The PDK used here is ASAP7 with modified .lib files: the timing, capacitance and power values were changed, while the .lef, .gds and wire RC files are unchanged. All results below are for the modified .lib, and differ from what the original PDK gives.

`config.mk`:
```
export PLATFORM = asap7
export DESIGN_NAME = alu_arbiter
export DESIGN_NICKNAME = d
export VERILOG_FILES = /design/src/rtl/alu_arbiter.sv
export SDC_FILE = /design/constraint.sdc
export NUM_CORES = 1
export LEC_CHECK = 0
export ABC_AREA = 1
export BC_NLDM_LIB_FILES = /design/modified/asap7sc7p5t_AO_RVT_FF_nldm_211120.lib /design/modified/asap7sc7p5t_INVBUF_RVT_FF_nldm_220122.lib /design/modified/asap7sc7p5t_OA_RVT_FF_nldm_211120.lib /design/modified/asap7sc7p5t_SIMPLE_RVT_FF_nldm_211120.lib /design/modified/asap7sc7p5t_SEQ_RVT_FF_nldm_220123.lib
export BUFFER_PORTS_ARGS = -buffer_cell BUFx2_ASAP7_75t_R
export CELL_PAD_IN_SITES_DETAIL_PLACEMENT = 0
export CELL_PAD_IN_SITES_GLOBAL_PLACEMENT = 2
export CORE_ASPECT_RATIO = 1.4
export CORE_MARGIN = 1.5
export CORE_UTILIZATION = 37
export CORNER = BC
export CTS_BUF_LIST = BUFx4_ASAP7_75t_R BUFx8_ASAP7_75t_R
export DETAILED_ROUTE_END_ITERATION = 16
export GPL_ROUTABILITY_DRIVEN = 0
export GPL_TIMING_DRIVEN = 0
export PLACE_DENSITY = 0.83
export SLEW_MARGIN = 25
export SYNTH_ARGS = -nofsm -noshare
export SYNTH_HDL_FRONTEND = slang
export SYNTH_SLANG_ARGS = --single-unit
```
`constraint.sdc`:
```
# times in ps, capacitances in fF
create_clock -name clk -period 455 [get_ports clk]
set_clock_uncertainty 10 [all_clocks]
set_input_delay 91 -clock clk [delete_from_list [all_inputs] [get_ports clk]]
set_output_delay 91 -clock clk [all_outputs]
set_load 1 [all_outputs]
```
`src/rtl/alu_arbiter.sv`:
```
// Two-requester round-robin arbiter in front of a single shared ALU.
// Each operation runs IDLE -> EXEC -> RESP and is held in RESP until its owner takes the result.
module alu_arbiter #(
    parameter bit FIRST_PRIO = 1'b0
) (
    input  logic        clk,
    input  logic        rst,
    input  logic        req0_valid,
    input  logic [2:0]  req0_op,
    input  logic [31:0] req0_lop,
    input  logic [31:0] req0_rop,
    output logic        req0_ready,
    input  logic        req1_valid,
    input  logic [2:0]  req1_op,
    input  logic [31:0] req1_lop,
    input  logic [31:0] req1_rop,
    output logic        req1_ready,
    output logic        resp0_valid,
    output logic [31:0] resp0_result,
    input  logic        resp0_ready,
    output logic        resp1_valid,
    output logic [31:0] resp1_result,
    input  logic        resp1_ready,
    output logic        busy
);

    typedef enum logic [1:0] {
        IDLE = 2'd0,
        EXEC = 2'd1,
        RESP = 2'd2
    } state_t;

    state_t      state;
    state_t      state_next;
    logic        last_served;
    logic        owner;
    logic [2:0]  op_q;
    logic [31:0] lop_q;
    logic [31:0] rop_q;
    logic [31:0] result_q;
    logic [31:0] alu_out;
    logic        grant0;
    logic        grant1;
    logic        accept0;
    logic        accept1;
    logic        resp_done;

    // On a tie the requester that was not served last wins; reset holds everyone off.
    always_comb begin
        grant0 = 1'b0;
        grant1 = 1'b0;
        if (state == IDLE && !rst) begin
            if (req0_valid && req1_valid) begin
                grant0 = last_served;
                grant1 = !last_served;
            end else begin
                grant0 = req0_valid;
                grant1 = req1_valid;
            end
        end
    end

    assign req0_ready = grant0;
    assign req1_ready = grant1;
    assign accept0    = req0_valid & grant0;
    assign accept1    = req1_valid & grant1;

    // Only the owner's resp_ready can retire the held result.
    assign resp_done = (state == RESP) && (owner ? resp1_ready : resp0_ready);

    always_comb begin
        state_next = state;
        case (state)
            IDLE:    if (accept0 || accept1) state_next = EXEC;
            EXEC:    state_next = RESP;
            RESP:    if (resp_done) state_next = IDLE;
            default: state_next = IDLE;
        endcase
    end

    always_ff @(posedge clk) begin
        if (rst) begin
            state <= IDLE;
        end else begin
            state <= state_next;
        end
    end

    always_comb begin
        alu_out = 32'h0;
        case (op_q)
            3'b000:  alu_out = lop_q + rop_q;
            3'b001:  alu_out = lop_q - rop_q;
            3'b010:  alu_out = lop_q & rop_q;
            3'b011:  alu_out = lop_q | rop_q;
            3'b100:  alu_out = (lop_q < rop_q) ? 32'h1 : 32'h0;
            default: alu_out = 32'h0;
        endcase
    end

    // Operands are captured once at acceptance so later input changes cannot disturb the operation.
    always_ff @(posedge clk) begin
        if (rst) begin
            last_served <= !FIRST_PRIO;
            owner       <= 1'b0;
            op_q        <= 3'b000;
            lop_q       <= 32'h0;
            rop_q       <= 32'h0;
            result_q    <= 32'h0;
        end else begin
            if (accept0) begin
                owner       <= 1'b0;
                last_served <= 1'b0;
                op_q        <= req0_op;
                lop_q       <= req0_lop;
                rop_q       <= req0_rop;
            end else if (accept1) begin
                owner       <= 1'b1;
                last_served <= 1'b1;
                op_q        <= req1_op;
                lop_q       <= req1_lop;
                rop_q       <= req1_rop;
            end
            if (state == EXEC) begin
                result_q <= alu_out;
            end
        end
    end

    assign resp0_valid  = (state == RESP) && !owner;
    assign resp1_valid  = (state == RESP) && owner;
    assign resp0_result = resp0_valid ? result_q : 32'h0;
    assign resp1_result = resp1_valid ? result_q : 32'h0;
    assign busy         = (state != IDLE);

endmodule

```
`asap7_excerpts/config.mk`:
```
# From asap7/config.mk (excerpt)
# A value set with ?= is a default, which the design's own settings replace.
export DONT_USE_CELLS          = *x1p*_ASAP7* *xp*_ASAP7*
export DONT_USE_CELLS          += SDF* ICG*
export IO_PLACER_H             ?= M4
export IO_PLACER_V             ?= M5
export PLACE_DENSITY ?= 0.60
export MIN_ROUTING_LAYER       ?= M2
export MIN_CLK_ROUTING_LAYER   ?= M4
export MAX_ROUTING_LAYER       ?= M7
```
`asap7_excerpts/tech.lef`:
```
# From asap7/lef/asap7_tech_1x_201209.lef (excerpt)
LAYER M1
  TYPE ROUTING ;
  DIRECTION VERTICAL ;
  PITCH 0.036 ;
  WIDTH 0.018 ;
END M1
LAYER M2
  TYPE ROUTING ;
  DIRECTION HORIZONTAL ;
  WIDTH 0.018 ;
  PITCH 0.045 0.036 ;
END M2
LAYER M3
  TYPE ROUTING ;
  DIRECTION VERTICAL ;
  PITCH 0.036 ;
  WIDTH 0.018 ;
END M3
LAYER M4
  TYPE ROUTING ;
  DIRECTION HORIZONTAL ;
  PITCH 0.048 ;
  WIDTH 0.024 ;
END M4
LAYER M5
  TYPE ROUTING ;
  DIRECTION VERTICAL ;
  PITCH 0.048 ;
  WIDTH 0.024 ;
END M5
LAYER M6
  TYPE ROUTING ;
  DIRECTION HORIZONTAL ;
  PITCH 0.064 ;
  WIDTH 0.032 ;
END M6
LAYER M7
  TYPE ROUTING ;
  DIRECTION VERTICAL ;
  PITCH 0.064 ;
  WIDTH 0.032 ;
  TYPE ROUTING ;
  DIRECTION VERTICAL ;
END M7
# From asap7/lef/asap7sc7p5t_28_R_1x_220121a.lef (excerpt)
SITE asap7sc7p5t
  CLASS CORE ;
  SIZE 0.054 BY 0.270 ;
END asap7sc7p5t
```
`asap7_excerpts/setRC.tcl`:
```
# From asap7/setRC.tcl (excerpt)
# kohm/um and fF/um, for estimates until the routed wires are extracted.
set_layer_rc -layer M2 -resistance 4.62311E-02 -capacitance 1.84542E-01
set_layer_rc -layer M3 -resistance 3.63251E-02 -capacitance 1.53955E-01
set_layer_rc -layer M4 -resistance 2.03083E-02 -capacitance 1.89434E-01
set_layer_rc -layer M5 -resistance 1.93005E-02 -capacitance 1.71593E-01
set_layer_rc -layer M6 -resistance 1.18619E-02 -capacitance 1.76146E-01
set_layer_rc -layer M7 -resistance 1.25311E-02 -capacitance 1.47030E-01
set_wire_rc -signal -resistance 3.23151E-02 -capacitance 1.73323E-01
set_wire_rc -clock -resistance 5.13971E-02 -capacitance 1.44549E-01
```
`asap7_excerpts/modified/cells.lib`:
```
/* modified .lib: these are not the original PDK's values */
/* Excerpt of the modified library that the flow read. It holds, for a selection of cell families,
   the type with the most instances after synthesis (run 1). It also covers part of the worst setup
   path after layout (run 1). Some of that path's arcs have their delay table, with only the index
   points near the path's slews and loads. Of an arc's conditions, only those that set its delay on
   the path are kept. Further tables are examples, with their first few index points only. Units and
   nominal conditions, the same in each file, are given once. Other cells, attributes and tables are
   omitted. */
/* /design/modified/asap7sc7p5t_AO_RVT_FF_nldm_211120.lib (modified) */
library (asap7sc7p5t_AO_RVT_FF_nldm_211120) {
  delay_model : table_lookup;
  capacitive_load_unit (1,ff);
  leakage_power_unit : "1pW";
  time_unit : "1ps";
  voltage_unit : "1V";
  input_threshold_pct_fall : 50;
  input_threshold_pct_rise : 50;
  nom_voltage : 0.77;
  output_threshold_pct_fall : 50;
  output_threshold_pct_rise : 50;
  slew_lower_threshold_pct_fall : 10;
  slew_lower_threshold_pct_rise : 10;
  slew_upper_threshold_pct_fall : 90;
  slew_upper_threshold_pct_rise : 90;
  lu_table_template (delay_template_7x7_x1) {
    variable_1 : input_net_transition;
    variable_2 : total_output_net_capacitance;
  }
  power_lut_template (power_template_7x7_x1) {
    variable_1 : input_transition_time;
    variable_2 : total_output_net_capacitance;
  }
  cell (AO21x1_ASAP7_75t_R) {
    area : 0.08748;
    leakage_power () {
      value : 212.419;
    }
    pin (Y) {
      direction : output;
      function : "(A1 * A2) + (B)";
      max_capacitance : 46.08;
      timing () {
        related_pin : "A1";
        timing_sense : positive_unate;
        timing_type : combinational;
        cell_rise (delay_template_7x7_x1) {
          index_1 ("5, 10");
          index_2 ("0.72, 1.44, 2.88");
          values ( \
            "16.6124, 19.6771, 25.1663", \
            "17.7953, 20.8649, 26.3469" \
          );
        }
      }
      internal_power () {
        related_pin : "B";
        when : "(!A1 * !A2)";
        rise_power (power_template_7x7_x1) {
          index_1 ("5, 10");
          index_2 ("0.72, 1.44, 2.88");
          values ( \
            "0.160686, 0.168246, 0.174801", \
            "0.152971, 0.159191, 0.165977" \
          );
        }
      }
    }
    pin (A1) {
      direction : input;
      capacitance : 0.700609;
    }
    pin (A2) {
      direction : input;
      capacitance : 0.716615;
    }
    pin (B) {
      direction : input;
      capacitance : 0.716943;
    }
  }
}
/* /design/modified/asap7sc7p5t_INVBUF_RVT_FF_nldm_220122.lib (modified) */
library (asap7sc7p5t_INVBUF_RVT_FF_nldm_211120) {
  lu_table_template (delay_template_7x7_x1) {
    variable_1 : input_net_transition;
    variable_2 : total_output_net_capacitance;
  }
  cell (BUFx2_ASAP7_75t_R) {
    area : 0.0729;
    leakage_power () {
      value : 172.218;
    }
    pin (Y) {
      direction : output;
      function : "A";
      max_capacitance : 92.16;
      timing () {
        related_pin : "A";
        timing_sense : positive_unate;
        timing_type : combinational;
        cell_fall (delay_template_7x7_x1) {
          index_1 ("5, 10, 20, 40, 80");
          index_2 ("1.44, 2.88, 5.76, 11.52");
          values ( \
            "12.7253, 14.8252, 18.4499, 25.0448", \
            "14.2813, 16.3828, 19.9797, 26.5726", \
            "17.2507, 19.3604, 22.9599, 29.5127", \
            "21.7674, 24.0001, 27.7223, 34.3612", \
            "28.0574, 30.4645, 34.2892, 41.1119" \
          );
        }
      }
    }
    pin (A) {
      direction : input;
      capacitance : 0.559731;
    }
  }
  cell (INVx1_ASAP7_75t_R) {
    area : 0.04374;
    leakage_power () {
      value : 75.3434;
    }
    pin (Y) {
      direction : output;
      function : "!A";
      max_capacitance : 46.08;
      timing () {
        related_pin : "A";
        timing_sense : negative_unate;
        timing_type : combinational;
        cell_rise (delay_template_7x7_x1) {
          index_1 ("5, 10");
          index_2 ("0.72, 1.44");
          values ( \
            "6.641, 9.16615", \
            "8.53086, 11.3164" \
          );
        }
      }
    }
    pin (A) {
      direction : input;
      capacitance : 0.758925;
    }
  }
}
/* /design/modified/asap7sc7p5t_OA_RVT_FF_nldm_211120.lib (modified) */
library (asap7sc7p5t_OA_RVT_FF_nldm_211120) {
  lu_table_template (delay_template_7x7_x1) {
    variable_1 : input_net_transition;
    variable_2 : total_output_net_capacitance;
  }
  cell (OA211x2_ASAP7_75t_R) {
    area : 0.11664;
    pin (Y) {
      direction : output;
      function : "(A1 * B * C) + (A2 * B * C)";
      max_capacitance : 92.16;
      timing () {
        related_pin : "B";
        timing_sense : positive_unate;
        timing_type : combinational;
        when : "(A1 * A2 * C)";
        cell_fall (delay_template_7x7_x1) {
          index_1 ("10, 20, 40, 80");
          index_2 ("1.44, 2.88, 5.76");
          values ( \
            "37.7448, 41.7418, 48.113", \
            "42.0923, 46.095, 52.4687", \
            "51.7668, 55.7247, 62.0907", \
            "67.6695, 71.9329, 78.6103" \
          );
        }
      }
    }
    pin (A1) {
      direction : input;
      capacitance : 0.465403;
    }
    pin (A2) {
      direction : input;
      capacitance : 0.49056;
    }
    pin (B) {
      direction : input;
      capacitance : 0.375835;
    }
    pin (C) {
      direction : input;
      capacitance : 0.384644;
    }
  }
  cell (OAI21x1_ASAP7_75t_R) {
    area : 0.11664;
    leakage_power () {
      value : 148.351;
    }
    pin (Y) {
      direction : output;
      function : "(!A1 * !A2) + (!B)";
      max_capacitance : 46.08;
    }
    pin (A1) {
      direction : input;
      capacitance : 1.06572;
    }
    pin (A2) {
      direction : input;
      capacitance : 0.927871;
    }
    pin (B) {
      direction : input;
      capacitance : 1.18585;
    }
  }
}
/* /design/modified/asap7sc7p5t_SIMPLE_RVT_FF_nldm_211120.lib (modified) */
library (asap7sc7p5t_SIMPLE_RVT_FF_nldm_250407) {
  lu_table_template (delay_template_7x7) {
    variable_1 : input_net_transition;
    variable_2 : total_output_net_capacitance;
  }
  power_lut_template (power_template_7x7) {
    variable_1 : input_transition_time;
    variable_2 : total_output_net_capacitance;
  }
  cell (AND2x2_ASAP7_75t_R) {
    area : 0.08748;
    cell_leakage_power : 180.037;
    leakage_power () {
      value : 180.037;
    }
    pin (Y) {
      direction : output;
      function : "(A * B)";
      max_capacitance : 92.16;
      timing () {
        related_pin : "A";
        timing_sense : positive_unate;
        timing_type : combinational;
        cell_rise (delay_template_7x7) {
          index_1 ("5, 10, 20");
          index_2 ("1.44, 2.88, 5.76");
          values ( \
            "21.6965, 25.4116, 31.8201", \
            "23.1447, 26.8562, 33.2563", \
            "25.7292, 29.4604, 35.8795" \
          );
        }
      }
    }
    pin (A) {
      direction : input;
      capacitance : 0.672977;
    }
    pin (B) {
      direction : input;
      capacitance : 0.686643;
    }
  }
  cell (MAJx2_ASAP7_75t_R) {
    area : 0.13122;
    cell_leakage_power : 247.556;
    leakage_power () {
      value : 247.556;
    }
    pin (Y) {
      direction : output;
      function : "(A * B) + (A * C) + (B * C)";
      max_capacitance : 92.16;
      timing () {
        related_pin : "A";
        timing_sense : positive_unate;
        timing_type : combinational;
        cell_rise (delay_template_7x7) {
          index_1 ("5, 10, 20");
          index_2 ("1.44, 2.88");
          values ( \
            "15.4061, 17.7897", \
            "16.7451, 19.125", \
            "19.3938, 21.7666" \
          );
        }
      }
    }
    pin (A) {
      direction : input;
      capacitance : 0.547874;
    }
    pin (B) {
      direction : input;
      capacitance : 1.03808;
    }
    pin (C) {
      direction : input;
      capacitance : 0.89396;
    }
  }
  cell (NAND2x1_ASAP7_75t_R) {
    area : 0.08748;
    cell_leakage_power : 203.734;
    leakage_power () {
      value : 203.734;
    }
    pin (Y) {
      direction : output;
      function : "(!A) + (!B)";
      max_capacitance : 46.08;
      timing () {
        related_pin : "B";
        timing_sense : negative_unate;
        timing_type : combinational;
        cell_rise (delay_template_7x7) {
          index_1 ("20, 40, 80");
          index_2 ("1.44, 2.88, 5.76");
          values ( \
            "16.05, 21.581, 31.273", \
            "21.2375, 28.4986, 39.8581", \
            "28.8365, 38.3552, 53.392" \
          );
        }
      }
    }
    pin (A) {
      direction : input;
      capacitance : 1.1653;
    }
    pin (B) {
      direction : input;
      capacitance : 1.16699;
    }
  }
  cell (NOR2x1_ASAP7_75t_R) {
    area : 0.08748;
    cell_leakage_power : 115.141;
    leakage_power () {
      value : 115.141;
    }
    pin (Y) {
      direction : output;
      function : "(!A * !B)";
      max_capacitance : 46.08;
      timing () {
        related_pin : "B";
        timing_sense : negative_unate;
        timing_type : combinational;
        cell_fall (delay_template_7x7) {
          index_1 ("20, 40, 80");
          index_2 ("2.88, 5.76");
          values ( \
            "16.2347, 23.4118", \
            "20.8077, 29.6963", \
            "26.8929, 38.6688" \
          );
        }
      }
      internal_power () {
        related_pin : "B";
        rise_power (power_template_7x7) {
          index_1 ("5, 10");
          index_2 ("0.72, 1.44");
          values ( \
            "0.681849, 0.697607", \
            "0.66433, 0.677397" \
          );
        }
      }
    }
    pin (A) {
      direction : input;
      capacitance : 1.1657;
    }
    pin (B) {
      direction : input;
      capacitance : 1.18148;
    }
  }
  cell (OR2x2_ASAP7_75t_R) {
    area : 0.08748;
    cell_leakage_power : 256.318;
    leakage_power () {
      value : 256.318;
    }
    pin (Y) {
      direction : output;
      function : "(A) + (B)";
      max_capacitance : 92.16;
      timing () {
        related_pin : "A";
        timing_sense : positive_unate;
        timing_type : combinational;
        cell_rise (delay_template_7x7) {
          index_1 ("5, 10");
          index_2 ("1.44, 2.88, 5.76");
          values ( \
            "16.8548, 19.634, 24.5335", \
            "18.6964, 21.4684, 26.377" \
          );
        }
      }
    }
    pin (A) {
      direction : input;
      capacitance : 0.660237;
    }
    pin (B) {
      direction : input;
      capacitance : 0.657848;
    }
  }
  cell (XOR2x2_ASAP7_75t_R) {
    area : 0.16038;
    cell_leakage_power : 375.374;
    leakage_power () {
      value : 375.374;
    }
    pin (Y) {
      direction : output;
      function : "(A * !B) + (!A * B)";
      max_capacitance : 92.16;
      timing () {
        related_pin : "A";
        timing_sense : non_unate;
        timing_type : combinational;
        cell_rise (delay_template_7x7) {
          index_1 ("5, 10");
          index_2 ("1.44, 2.88, 5.76");
          values ( \
            "29.3386, 32.6221, 38.2116", \
            "31.2022, 34.491, 40.0794" \
          );
        }
      }
    }
    pin (A) {
      direction : input;
      capacitance : 0.955993;
    }
    pin (B) {
      direction : input;
      capacitance : 1.03847;
    }
  }
}
/* /design/modified/asap7sc7p5t_SEQ_RVT_FF_nldm_220123.lib (modified) */
library (asap7sc7p5t_SEQ_RVT_FF_nldm_220123) {
  lu_table_template (delay_template_7x7) {
    variable_1 : input_net_transition;
    variable_2 : total_output_net_capacitance;
  }
  power_lut_template (passive_power_template_7x1) {
    variable_1 : input_transition_time;
  }
  cell (DFFHQNx1_ASAP7_75t_R) {
    area : 0.2916;
    leakage_power () {
      value : 311.945;
    }
    pin (QN) {
      direction : output;
      function : "IQN";
      max_capacitance : 46.08;
      timing () {
        related_pin : "CLK";
        timing_sense : non_unate;
        timing_type : rising_edge;
        cell_fall (delay_template_7x7) {
          index_1 ("5, 10, 20");
          index_2 ("1.44, 2.88, 5.76, 11.52");
          values ( \
            "55.473, 64.4265, 78.1595, 101.065", \
            "57.8415, 66.7973, 80.5287, 103.411", \
            "62.0513, 70.9976, 84.7335, 107.663" \
          );
        }
      }
    }
    pin (CLK) {
      direction : input;
      capacitance : 0.480249;
      internal_power () {
        when : "(!D * !QN)";
        fall_power (passive_power_template_7x1) {
          index_1 ("5, 10, 20");
          values ( \
            "1.02191, 1.01366, 1.00632" \
          );
        }
      }
    }
    pin (D) {
      direction : input;
      capacitance : 0.571642;
    }
    ff (IQN,IQNN) {
      clocked_on : "CLK";
      next_state : "!D";
    }
  }
}
```
Results with the modified .lib:
Yosys cells after proc, flatten, opt, wreduce, memory -nomap -nowiden
Cells that the tools add are included.

Logic and storage cells: 57. Register bits after elaboration: 103. Input port bits: 140. Output and inout port bits: 69.

Multiplexer cells: 20. Bitwise gates (word level): 4. Add/subtract/negate cells: 2. Magnitude comparators: 1. Reduce and logical (&&, ||, !) cells: 15. Equal/unequal tests: 8.

Operators by type and width (count): $mux 32 (6); $pmux 32 s5 (1); $add 32x32->32 (1); $and 32x32->32 (1); $lt 32x32->1 (1); $or 32x32->32 (1); $sub 32x32->32 (1); $mux 1 (8); $eq 3x2->1 const B (2); $mux 3 (2); $pmux 2 s3 (1); $logic_and 1x1->1 (5); $mux 2 (2); $reduce_bool 2->1 (2); $eq 3x1->1 const B (1); $eq 3x3->1 const B (1); $logic_not 1->1 (3); $logic_not 3->1 (1); $and 1x1->1 (2); $eq 2x1->1 const B (1); $eq 2x2->1 const B (1); $logic_not 2->1 (1); $ne 2x1->1 const B (1); $ne 2x2->1 const B (1); 3 further kinds (3).

Longest topological paths before layout
Gate-level depths: netlist (run 1).

Depth in word-level cells: 7. Depth in mapped cells: 15. Depth with buffers taken out: 14.

Worst setup path before layout (run 1)
OpenSTA, ideal clock, no wires.

Path type: register to register. Start: register lop_q[1]. End: register result_q[20]. Period minus slack after synthesis: 362.5 ps. Setup time: 23.8 ps. Path slack: 92.5 ps. Cell stages (with the launch flop): 14. Arrival: 328.7 ps. Path buffers: 0. Data required time: 421.2 ps. Cell sequence: DFFHQNx1 INVx1 FAx1 INVx1 NAND2x1 NOR2x2 NOR2x1 OAI21x1 AOI21x1 OAI21x1 AND2x2 NOR2x1 NOR2x1 NOR2x1.

Word-level cells in the longest chain between the ends: 2.

RTL lines: start: declaration (RTL line 38) `logic [31:0] lop_q;`; start signal: assignment (RTL line 115) `lop_q <= req0_lop;`; start signal: assignment (RTL line 121) `lop_q <= req1_lop;`; $sub 32x32->32 / $add 32x32->32 (equally long branches) (RTL line 93, 92); $pmux 32 s5 * (RTL line 91) `case (op_q)`; end signal: assignment (RTL line 125) `result_q <= alu_out;`; end: declaration (RTL line 40) `logic [31:0] result_q;`.

Every way passes the cells marked *; elsewhere a longest branch is shown, timed or not. A chain may end at the register's enable or synchronous reset.

Worst setup path after layout (run 1)
Start: register state[0]. End: output port req1_ready.

Word-level cells in the longest chain between the ends: 3.

RTL lines: start: declaration (RTL line 33) `state_t state;`; start signal: assignment (RTL line 85) `state <= state_next;`; $logic_not 2->1 (RTL line 52) `if (state == IDLE && !rst) begin`; $logic_and 1x1->1 (RTL line 52); $mux 1 (RTL line 52); end: declaration (RTL line 17) `output logic req1_ready,`.

No other way between the ends.

The excerpt's cells in the synthesized netlist (run 1)
Instances and area: NOR2x1 (count 294, area of all instances 25.719 um2); INVx1 (count 192, area of all instances 8.398 um2); AO21x1 (count 181, area of all instances 15.834 um2); OAI21x1 (count 125, area of all instances 14.580 um2); NAND2x1 (count 122, area of all instances 10.673 um2); DFFHQNx1 (count 103, area of all instances 30.035 um2); AND2x2 (count 103, area of all instances 9.010 um2); BUFx2 (count 68, area of all instances 4.957 um2); XOR2x2 (count 37, area of all instances 5.934 um2); MAJx2 (count 35, area of all instances 4.593 um2); OA211x2 (count 10, area of all instances 1.166 um2); OR2x2 (count 10, area of all instances 0.875 um2); other types (24) (count 368, area of all instances 45.431 um2); all cells (count 1648, area of all instances 177.205 um2).

Worst setup path after layout (run 1), arc by arc
With extracted wires. A load is pins plus wire; the timer also models wire resistance, so a delay can differ from the table's value at that load.

Path type: register to output. Clock arrival at the launching flip-flop: 43.2 ps.

Arcs: DFFHQNx1 (pins CLK -> QN, edge in and out rise -> fall, wire delay to the input 0.0 ps, slew at the input 17.1 ps, load capacitance 4.18 fF, arc delay 75.8 ps, arrival at the output 118.9 ps); NAND2x1 (pins B -> Y, edge in and out fall -> rise, wire delay to the input 0.4 ps, slew at the input 49.8 ps, load capacitance 1.87 fF, arc delay 25.4 ps, arrival at the output 144.8 ps); NOR2x1 (pins B -> Y, edge in and out rise -> fall, wire delay to the input 0.1 ps, slew at the input 29.6 ps, load capacitance 3.94 fF, arc delay 20.5 ps, arrival at the output 165.4 ps); OA211x2 (pins B -> Y, edge in and out fall -> fall, wire delay to the input 1.9 ps, slew at the input 29.3 ps, load capacitance 0.60 fF, arc delay 44.3 ps, arrival at the output 211.6 ps); BUFx2 (pins A -> Y, edge in and out fall -> fall, wire delay to the input 0.0 ps, slew at the input 12.6 ps, load capacitance 6.54 fF, arc delay 21.1 ps, arrival at the output 232.7 ps); BUFx2 (pins A -> Y, edge in and out fall -> fall, wire delay to the input 0.5 ps, slew at the input 19.6 ps, load capacitance 7.79 fF, arc delay 24.9 ps, arrival at the output 258.1 ps); BUFx2 (pins A -> Y, edge in and out fall -> fall, wire delay to the input 0.7 ps, slew at the input 22.4 ps, load capacitance 8.65 fF, arc delay 25.6 ps, arrival at the output 284.4 ps); BUFx2 (pins A -> Y, edge in and out fall -> fall, wire delay to the input 2.9 ps, slew at the input 26.9 ps, load capacitance 1.16 fF, arc delay 18.3 ps, arrival at the output 305.6 ps).

Arrival: 305.8 ps. Data required time: 354.0 ps. Path slack: 48.2 ps.

Results with the modified .lib:
==> metrics.md, run 1 <==
| Metric | Value |
|---|---|
| First DRT Iteration DRCs | `210` |
| DR DRC count | `0` |
| Clock root buffer | `BUFx8` |
| Setup WS pre-CTS | `60.3 ps` |
| Final worst path period need | `407 ps` |
| Clock Path Buffers | `2` |
| Routed wl M4 | `around 350 microns` |
| Part of the power in registers | `27.3%` |
| Number of inserted diodes | `0` |
| Hold Worst Slack | `62.3 ps` |
| CTS tree | `done` |
| Per-cell routed wire length | `2.50 microns` |
| Adder-cell share of the synthesized area | `2.82%` |
| Vias in the first global route | `around 13000` |
| Setup bufs post-CTS | `0` |
| H-tree depth | `3` |
| Netlist cell types | `36` |
| Post-route ant nets | `0` |
| Register bit total from synthesis | `103` |
| Overall Global Routing Usage | `9.95%` |
| Die Y-Extent | `28.9 microns` |
| Most common cell after layout, fill and taps aside | `NOR2x1` |
| Final Max Slew Viols | `0` |
| DRT Pass-1 Iters | `4` |
| Congestion Overflow GR | `0` |
| Achievable frequency | `2460 MHz` |
| Pwr/cell area | `11300 nW/um^2` |
| Switching part of the total power | `between 40% and 50%` |
| Hold Path Class | `reg -> reg` |
| CP Capture Type | `output port` |
| Final core occ | `between 40% and 50%` |
| Syn. warnings | `1` |
| Port bufs | `207` |
| Worst Path Required | `between 300 and 400 ps` |
| Commonest cells after routing, fill and taps aside | `NOR2x1 (294), BUFx2 (275), INVx1 (192), AO21x1 (181), OAI21x1 (125)` |
| Simple logic cell fraction of the synthesized area | `32.6%` |
| # fillers | `2769` |
| Worst r2r path cells | `13` |
| Comb power frac | `60.8%` |
| Global-route wire length before repair | `7.48 mm` |
| Clk network pwr share | `between 10% and 20%` |
| CTS buffer count | `9` |
| Result of the run | `complete, no violations` |
| Largest net degree at the start of global routing | `20` |
| Nets | `2008` |
| Final WL | `5.16 mm` |
| Seq/Total Area, Yosys | `about 17%` |
| CP Class | `reg -> out` |
| Largest family of logic cells by synthesized area | `simple AND/OR/NAND/NOR gates` |
| Final worst path period share | `89.4%` |
| Hpwl dp | `4.66 mm` |
| Worst rel slew slack | `64.0%` |
| Worst skew pair latency | `45 ps` |
| Ports | `roughly 210` |
| Core region area | `474 sq um` |
| Mapped Area | `177 sq um` |
| Area share of xor/xnor cells in the synthesized design | `6.00%` |
| Die width | `21.5 microns` |
| Final hold viol count | `0` |
| Max Cap Viol | `0` |
| Routed vias/inst | `6.68` |
| Row count | `95` |
| Final WS setup | `just under 50 ps` |
| DRT M2 WL | `2.07 mm` |
| RSZ-0062 raised after global routing | `no` |
| Startpoint types | `register` |
| WP data arrival | `306 ps` |
| Via count | `13758` |
| Syn_area_per_cell | `about 0.11 sq um` |
| Ratio of cells with drive above 1 in the final layout | `a little under two fifths` |
| Final Total Pwr | `~0.0023 W` |
| Clock transition at the registers of the reported paths | `18 ps` |
| Top Metal Used | `M5` |
| CTS Hold Bufs | `0` |
| Post-Syn Nets | `1790` |
| Async SR Flop Fraction | `0%` |
| Post-synthesis to final-layout area growth | `12.9%` |
| Final setup violation count | `0` |
| Compound-gate portion of the synthesized area | `31.8%` |
| Switching power | `around 0.00094 W` |
| CP Max Fanout | `10` |
| Post-CTS sizing | `0` |
| Post-synthesis cell count | `1648` |
| Leak pwr | `287 nW` |
| Main synth FF type | `DFFHQNx1` |
| Die area | `around 620 sq um` |
| Least-Margin Pin Slew | `115 ps` |
| Sum of negative setup slack | `0 ps` |
| Hold Path Stages | `1` |
| Peak supply drop | `2.49 mV` |
| Clk sinks | `103` |
| WL M3 | `2.61 mm` |
| Internal power | `0.00133 W` |
| Starting Density | `37.4%` |
-- worst paths after layout --
| kind | endpoint | startpoint | slack (ps) |
|---|---|---|---|
| hold reg to reg | result_q[2] | result_q[2] | 62 |
| setup / recovery | req1_ready | state[0] | 48 |
| setup reg to reg | result_q[20] | lop_q[1] | 65 |
| hold / removal | result_q[2] | result_q[2] | 62 |
-- per-layer routing --
metal | up-vias | track usage (%)
M5 | 0 | 2.24
M2 | 7377 | 21.9
M1 | 5732 | -
M6 | 0 | 0
M7 | - | 0
M4 | 79 | 2.38
M3 | 570 | 21.5
-- critical path, cell delays in order, from the launching register on --
cell	delay (ps)
DFFHQNx1	76
NAND2x1	25
NOR2x1	21
OA211x2	44
BUFx2	21
BUFx2	25
BUFx2	26
BUFx2	18
-- state kept, by name, summed over array words and instances, names as in the netlist --
| register | cells |
|---|---|
| last_served | 1 |
| op_q | 3 |
| result_q | 32 |
| state | 2 |
| lop_q | 32 |
| owner | 1 |
| rop_q | 32 |
-- synth_stat cells (4+ instances only) --
cell type,number,area [sq um]
XNOR2x2,26,4.17
AND2x2,103,9.01
BUFx4f,8,0.933
NAND2x2,23,3.35
DFFHQNx1,103,30.0
AO221x1,11,1.60
AOI21x1,68,7.93
MAJx2,35,4.59
OAI21x1,125,14.6
OR2x2,10,0.875
XOR2x2,37,5.93
BUFx6f,4,0.583
NOR3x1,23,3.69
NOR2x1,294,25.7
AO21x1,181,15.8
AOI211x1,4,0.700
INVx3,4,0.292
NOR2x2,19,2.77
BUFx3,19,1.66
OA21x2,113,11.5
INVx2,9,0.525
NAND2x1,122,10.7
BUFx2,68,4.96
AOI221x1,11,2.25
AND3x1,7,0.612
INVx1,192,8.40
OA211x2,10,1.17
-- power by group through the flow --
stage | sequential (W) | clock [W] | combinational (W)
after CTS | 0.000621 | 0.000274 | 0.00138
after global placement | 0.000637 | 0 | 0.00138
after global routing | 0.000623 | 0.000284 | 0.00143
final | 0.000620 | 0.000270 | 0.00138
after floorplan | 0.000632 | 0 | 0.00121
after detailed placement | 0.000638 | 0 | 0.00138
-- kinds of logic (layout without fill, tap and decap cells) --
logic type                 after synthesis  after routing
DFF                                    103            103
and+or+nand+nor                        609            609
xor gates and xnor gates                66             66
buffers and inverters                  305            528
adders and majority gates               37             37
AOI/OAI and AO/OA                      528            528
-- per-stage QoR --
stage | std cells | instance area, sq um
finish | 2061 | 200
global route | 2061 | 200
CTS | 2061 | 200
detailed placement | 2045 | 198
global placement | 2045 | 198
floorplan | 1648 | 177
-- cell type report --
| class | instances | area [sq um] | share of cell area [%] |
|---|---|---|---|
| Timing Repair Buffer | 207 | 15.1 | 7.54 |
| Sequential cell | 103 | 30.0 | 15.0 |
| Clock inverter | 7 | 0.685 | 0.342 |
| Inverter | 206 | 9.30 | 4.65 |
| Tap cell | 190 | 5.54 | 2.77 |
| Buffer | 99 | 8.14 | 4.07 |
| Clock buffer | 9 | 1.57 | 0.787 |
| Multi-Input combinational cell | 1240 | 130 | 64.8 |
No activity file was read; power rests on OpenSTA's default activity.
==> run 2, diff against run 1 <==
CELL_PAD_IN_SITES_DETAIL_PLACEMENT = 1   (was 0)
Results with the modified .lib:
==> metrics.md, run 2 (synthesized netlist as in run 1, its figures left out) <==
| Metric | Value |
|---|---|
| Result of the run | `complete, no violations` |
| CP Capture Type | `output port` |
| Pwr/cell area | `11400 nW/um^2 (+0.50%)` |
| Clock Path Buffers | `2 (unchanged)` |
| Final Max Slew Viols | `0 (unchanged)` |
| Die Y-Extent | `28.9 microns (unchanged)` |
| Switching power | `0.000956 W (+1.2%)` |
| Switching part of the total power | `41.8% (+0.24 points)` |
| Part of the power in registers | `27.1% (-0.2 points)` |
| Per-cell routed wire length | `2.59 microns (+3.5%)` |
| Commonest cells after routing, fill and taps aside | `NOR2x1 (294), BUFx2 (275), INVx1 (192), AO21x1 (181), OAI21x1 (125)` |
| Post-synthesis to final-layout area growth | `13.1%` |
| CP Class | `reg -> out` |
| Achievable frequency | `2450 MHz (-0.47%)` |
| Ratio of cells with drive above 1 in the final layout | `38.2% (unchanged)` |
| Largest regs | `lop_q: 32 flops, result_q: 32 flops, rop_q: 32 flops` |
| Clk sinks | `103 (unchanged)` |
| Largest net degree at the start of global routing | `21 (+5.0%)` |
| Sum of negative setup slack | `0 ps (unchanged)` |
| Post-CTS sizing | `0 (unchanged)` |
| Peak supply drop | `2.53 mV (+1.5%)` |
| Most common cell after layout, fill and taps aside | `NOR2x1` |
| Final hold viol count | `0 (unchanged)` |
| Final worst path period need | `409 ps (+1.93 ps)` |
| Hold Worst Slack | `63.9 ps (+1.60 ps)` |
| Routed wl M4 | `392 microns (+11%)` |
| Nets | `2008 (unchanged)` |
| Comb power frac | `60.6% (-0.2 points)` |
| RSZ-0062 raised after global routing | `no` |
| Final setup violation count | `0 (unchanged)` |
| DR DRC count | `0 (unchanged)` |
| Vias in the first global route | `13527 (+5.6%)` |
| CTS buffer count | `9 (unchanged)` |
| Leak pwr | `287 nW (about the same)` |
| WL M3 | `2.75 mm (+5.6%)` |
| Port bufs | `207 (unchanged)` |
| Clock transition at the registers of the reported paths | `19 ps (about the same)` |
| Final core occ | `42.3% (+0.062 points)` |
| Clock root buffer | `BUFx8` |
| Congestion Overflow GR | `0 (unchanged)` |
| Clk network pwr share | `12.2% (+0.3 points)` |
| DRT Pass-1 Iters | `4 (unchanged)` |
| Startpoint types | `register` |
| First DRT Iteration DRCs | `183 (-13%)` |
| CTS tree | `done` |
| Hpwl dp | `4.83 mm (+3.7%)` |
| CP Max Fanout | `10 (unchanged)` |
| Ports | `209 (unchanged)` |
| Worst Path Required | `354 ps (about the same)` |
| Number of inserted diodes | `0 (unchanged)` |
| Final WL | `5.34 mm (+3.5%)` |
| Row count | `95 (unchanged)` |
| Max Cap Viol | `0 (unchanged)` |
| CTS Hold Bufs | `0 (unchanged)` |
| Internal power | `0.00133 W (+0.23%)` |
| Post-route ant nets | `0 (unchanged)` |
| Starting Density | `37.4% (unchanged)` |
| Setup bufs post-CTS | `0 (unchanged)` |
| Worst skew pair latency | `45 ps (about the same)` |
| Routed vias/inst | `6.83 (+2.3%)` |
| Hold Path Class | `reg -> reg` |
| Core region area | `474 sq um (unchanged)` |
| Via count | `14068 (+2.3%)` |
| Worst rel slew slack | `62.7% (-1.3 points)` |
| WP data arrival | `308 ps (+2 ps)` |
| Global-route wire length before repair | `7.79 mm (+4.1%)` |
| Overall Global Routing Usage | `10.3% (+0.37 points)` |
| DRT M2 WL | `2.07 mm (+0.34%)` |
| Final worst path period share | `89.8% (+0.42 points)` |
| Least-Margin Pin Slew | `119 ps (+4.30 ps)` |
| H-tree depth | `3 (unchanged)` |
| Die width | `21.5 microns (unchanged)` |
| Die area | `621 sq um (unchanged)` |
-- run 2: cell count changes in the layout (fill, tap and decap cells not counted) --
cell,delta
CKINVDCx6p67,+1
INVx2,-1
INVx3,-1
INVx4,+1
INVx5,+1
INVx6,-1
-- run 2: cell type report --
class	count	area [sq um]
clock inverter	7	0.977
inverter	206	9.30
fill	3360	273
timing repair buffer	207	15.1
sequential	103	30.0
clock buffer	9	1.57
buffer	99	8.14
tap	190	5.54
multi-input combinational	1240	130
-- run 2: metal layers --
layer  GRT usage (%)  share of wire [%]  vias to the layer above
M7                 0                  0                        -
M6                 0                  0                        0
M5              2.20                2.3                        0
M4              2.60                7.3                       73
M3              22.7                 52                      581
M2              22.2                 39                     7681
M1                 -                  -                     5733
-- run 2: power groups by stage --
| stage | Clock (W) | Sequential (W) | Combinational [W] |
|---|---|---|---|
| floorplan | 0 | 0.000632 | 0.00121 |
| global placement | 0 | 0.000637 | 0.00138 |
| detailed placement | 0 | 0.000638 | 0.00139 |
| CTS | 0.000284 | 0.000621 | 0.00139 |
| global route | 0.000294 | 0.000623 | 0.00144 |
| finish | 0.000279 | 0.000620 | 0.00139 |
-- run 2: path summary, 6_finish.rpt --
| kind | from | endpoint | slack [ps] | cells past startpoint |
|---|---|---|---|---|
| worst min register to register | result_q[2] | result_q[2] | 64 | 1 |
| worst max register to register | lop_q[1] | result_q[20] | 59 | 13 |
| worst min-delay path | result_q[2] | result_q[2] | 64 | 1 |
| worst max-delay path | state[0] | req1_ready | 46 | 7 |
-- run 2: worst max-delay path, stage by stage (launching register included) --
cell and delay (ps):
DFFHQNx1 76, NAND2x1 27, NOR2x1 20, OA211x2 43, BUFx2 21, BUFx2 25
BUFx2 26, BUFx2 18
-- run 2: stage by stage --
stage / total power [W] / area (sq um) / std cells / setup WS [ps]
after floorplan: 0.00184 / 177 / 1648 / 92.5
after global placement: 0.00201 / 198 / 2045 / 62.3
after detailed placement: 0.00203 / 198 / 2045 / 55.7
after CTS: 0.00229 / 200 / 2061 / 45.9
after global routing: 0.00236 / 200 / 2061 / 31.5
final: 0.00228 / 200 / 2061 / 46.3
==> run 3, diff against run 2 <==
CORE_ASPECT_RATIO = 1.2   (was 1.4)
Results with the modified .lib:
==> metrics.md, run 3 (synthesized netlist as in run 1, its figures left out) <==
| Metric | Value |
|---|---|
| CTS Hold Bufs | `0 (unchanged)` |
| Hold Path Class | `reg -> reg` |
| Clock root buffer | `BUFx8` |
| Post-synthesis to final-layout area growth | `12.8%` |
| Origin of the worst setup path | `state[0]` |
| Routed vias/inst | `7.00 (+2.5%)` |
| DR DRC count | `0 (unchanged)` |
| Sum of negative setup slack | `0 ps (unchanged)` |
| Reg-to-Reg Start | `lop_q[1]` |
| Worst skew pair latency | `44 ps (about the same)` |
| Startpoint types | `register` |
| Overall Global Routing Usage | `10.4% (+0.044 points)` |
| CP Capture Type | `output port` |
| Worst Path Required | `354 ps (about the same)` |
| Final setup violation count | `0 (unchanged)` |
| Most common cell after layout, fill and taps aside | `NOR2x1` |
| Hpwl dp | `4.87 mm (+0.78%)` |
| Max Cap Viol | `0 (unchanged)` |
| CTS buffer count | `9 (unchanged)` |
| RSZ-0062 raised after global routing | `no` |
| Final hold viol count | `0 (unchanged)` |
| Clock Path Buffers | `2 (unchanged)` |
| Critical Path Most Common Cell | `BUFx2` |
| CP Cell Sequence | `NAND2x1 > NOR2x1 > OA211x2 > BUFx2 > BUFx2 > BUFx2 > BUFx2` |
| Post-route ant nets | `0 (unchanged)` |
| Post-CTS sizing | `0 (unchanged)` |
| Die Y-Extent | `27.0 microns (-6.6%)` |
| Per-cell routed wire length | `2.64 microns (+1.8%)` |
| Core region area | `473 sq um (about the same)` |
| Port bufs | `207 (unchanged)` |
| CP bufs+invs | `4 (unchanged)` |
| Row count | `88 (-7.4%)` |
| Die width | `23.0 microns (+6.9%)` |
| H-tree depth | `3 (unchanged)` |
| Via count | `14322 (+1.8%)` |
| Final worst path period need | `399 ps (-9.84 ps)` |
| Slowest cell delay on critical path | `76 ps (about the same)` |
| Largest regs | `lop_q: 32 flops, result_q: 32 flops, rop_q: 32 flops` |
| CP Class | `reg -> out` |
| Number of inserted diodes | `0 (unchanged)` |
| Pwr/cell area | `11400 nW/um^2 (+0.15%)` |
| Final core occ | `42.2% (-0.069 points)` |
| DRT Pass-1 Iters | `4 (unchanged)` |
| Hold path start | `result_q[2]` |
| Ratio of cells with drive above 1 in the final layout | `38.2% (unchanged)` |
| CTS tree | `done` |
| Setup bufs post-CTS | `0 (unchanged)` |
| Achievable frequency | `2510 MHz (+2.5%)` |
| Nets | `2008 (unchanged)` |
| Commonest cells after routing, fill and taps aside | `NOR2x1 (294), BUFx2 (275), INVx1 (192), AO21x1 (181), OAI21x1 (125)` |
| WP data arrival | `298 ps (-10 ps)` |
| Final worst path period share | `87.7% (-2.2 points)` |
| CP Max Fanout | `10 (unchanged)` |
| Final Max Slew Viols | `0 (unchanged)` |
| CP max-delay cell | `DFFHQNx1` |
| Clock transition at the registers of the reported paths | `18 ps (about the same)` |
| Ports | `209 (unchanged)` |
| Final WL | `5.40 mm (+1.1%)` |
| Starting Density | `37.4% (about the same)` |
| Top delay family on crit path | `buffers and inverters` |
| Least-Margin Pin Slew | `102 ps (-17.8 ps)` |
| Worst rel slew slack | `68.2% (+5.6 points)` |
| First DRT Iteration DRCs | `170 (-7.1%)` |
| Vias in the first global route | `13598 (+0.52%)` |
| Global-route wire length before repair | `7.91 mm (+1.5%)` |
| Die area | `620 sq um (-0.21%)` |
| Leak pwr | `287 nW (about the same)` |
| Clk sinks | `103 (unchanged)` |
| Largest net degree at the start of global routing | `20 (-4.8%)` |
| Result of the run | `complete, no violations` |
| Peak supply drop | `2.30 mV (-9.1%)` |
| Congestion Overflow GR | `0 (unchanged)` |
==> run 3: changes by cell type in the layout (fill, tap and decap cells not counted), sizes merged <==
cell,delta
INV,-1
BUF,+1
==> run 3: layout make-up <==
cell class	instances	area, sq um
Timing Repair Buffer	207	15.1
Tap cell	176	5.13
Buffer	99	8.14
Sequential cell	103	30.0
Clock inverter	6	0.846
Inverter	206	9.30
Multi-Input combinational cell	1240	130
Clock buffer	10	1.68
Fill cell	3372	273
==> run 3: worst paths after layout <==
check | slack (ps) | to | cells after the start
setup / recovery | 56 | req1_ready | 7
hold reg to reg | 62 | result_q[2] | 1
hold / removal | 62 | result_q[2] | 1
setup reg to reg | 68 | result_q[20] | 13
==> run 3: where the power goes <==
group	switching, W	internal [W]	total [W]
Combinational	0.000770	0.000615	0.00138
Sequential	0.0000435	0.000577	0.000620
Clock	0.000138	0.000140	0.000278
==> run 3: layer usage <==
layer / track usage, % / vias to the layer above / routed length [microns]
M1: - / 5733 / -
M2: 23.4 / 7872 / 2190
M3: 22.0 / 616 / 2680
M4: 2.58 / 101 / 409
M5: 1.89 / 0 / 128
M6: 0 / 0 / 0
M7: 0 / - / 0
==> run 3: metrics by stage <==
stage	hold WS, ps	instances	setup slack, ps	area (sq um)	total power [W]
2_1_floorplan	58.1	1648	92.5	177	0.00184
3_3_place_gp	62.3	2031	64.9	197	0.00201
3_5_place_dp	62.7	2031	61.4	197	0.00203
4_1_cts	63.6	2047	55.2	200	0.00229
5_1_grt	64.9	2047	46.2	200	0.00236
6_report	62.4	2047	56.1	200	0.00228
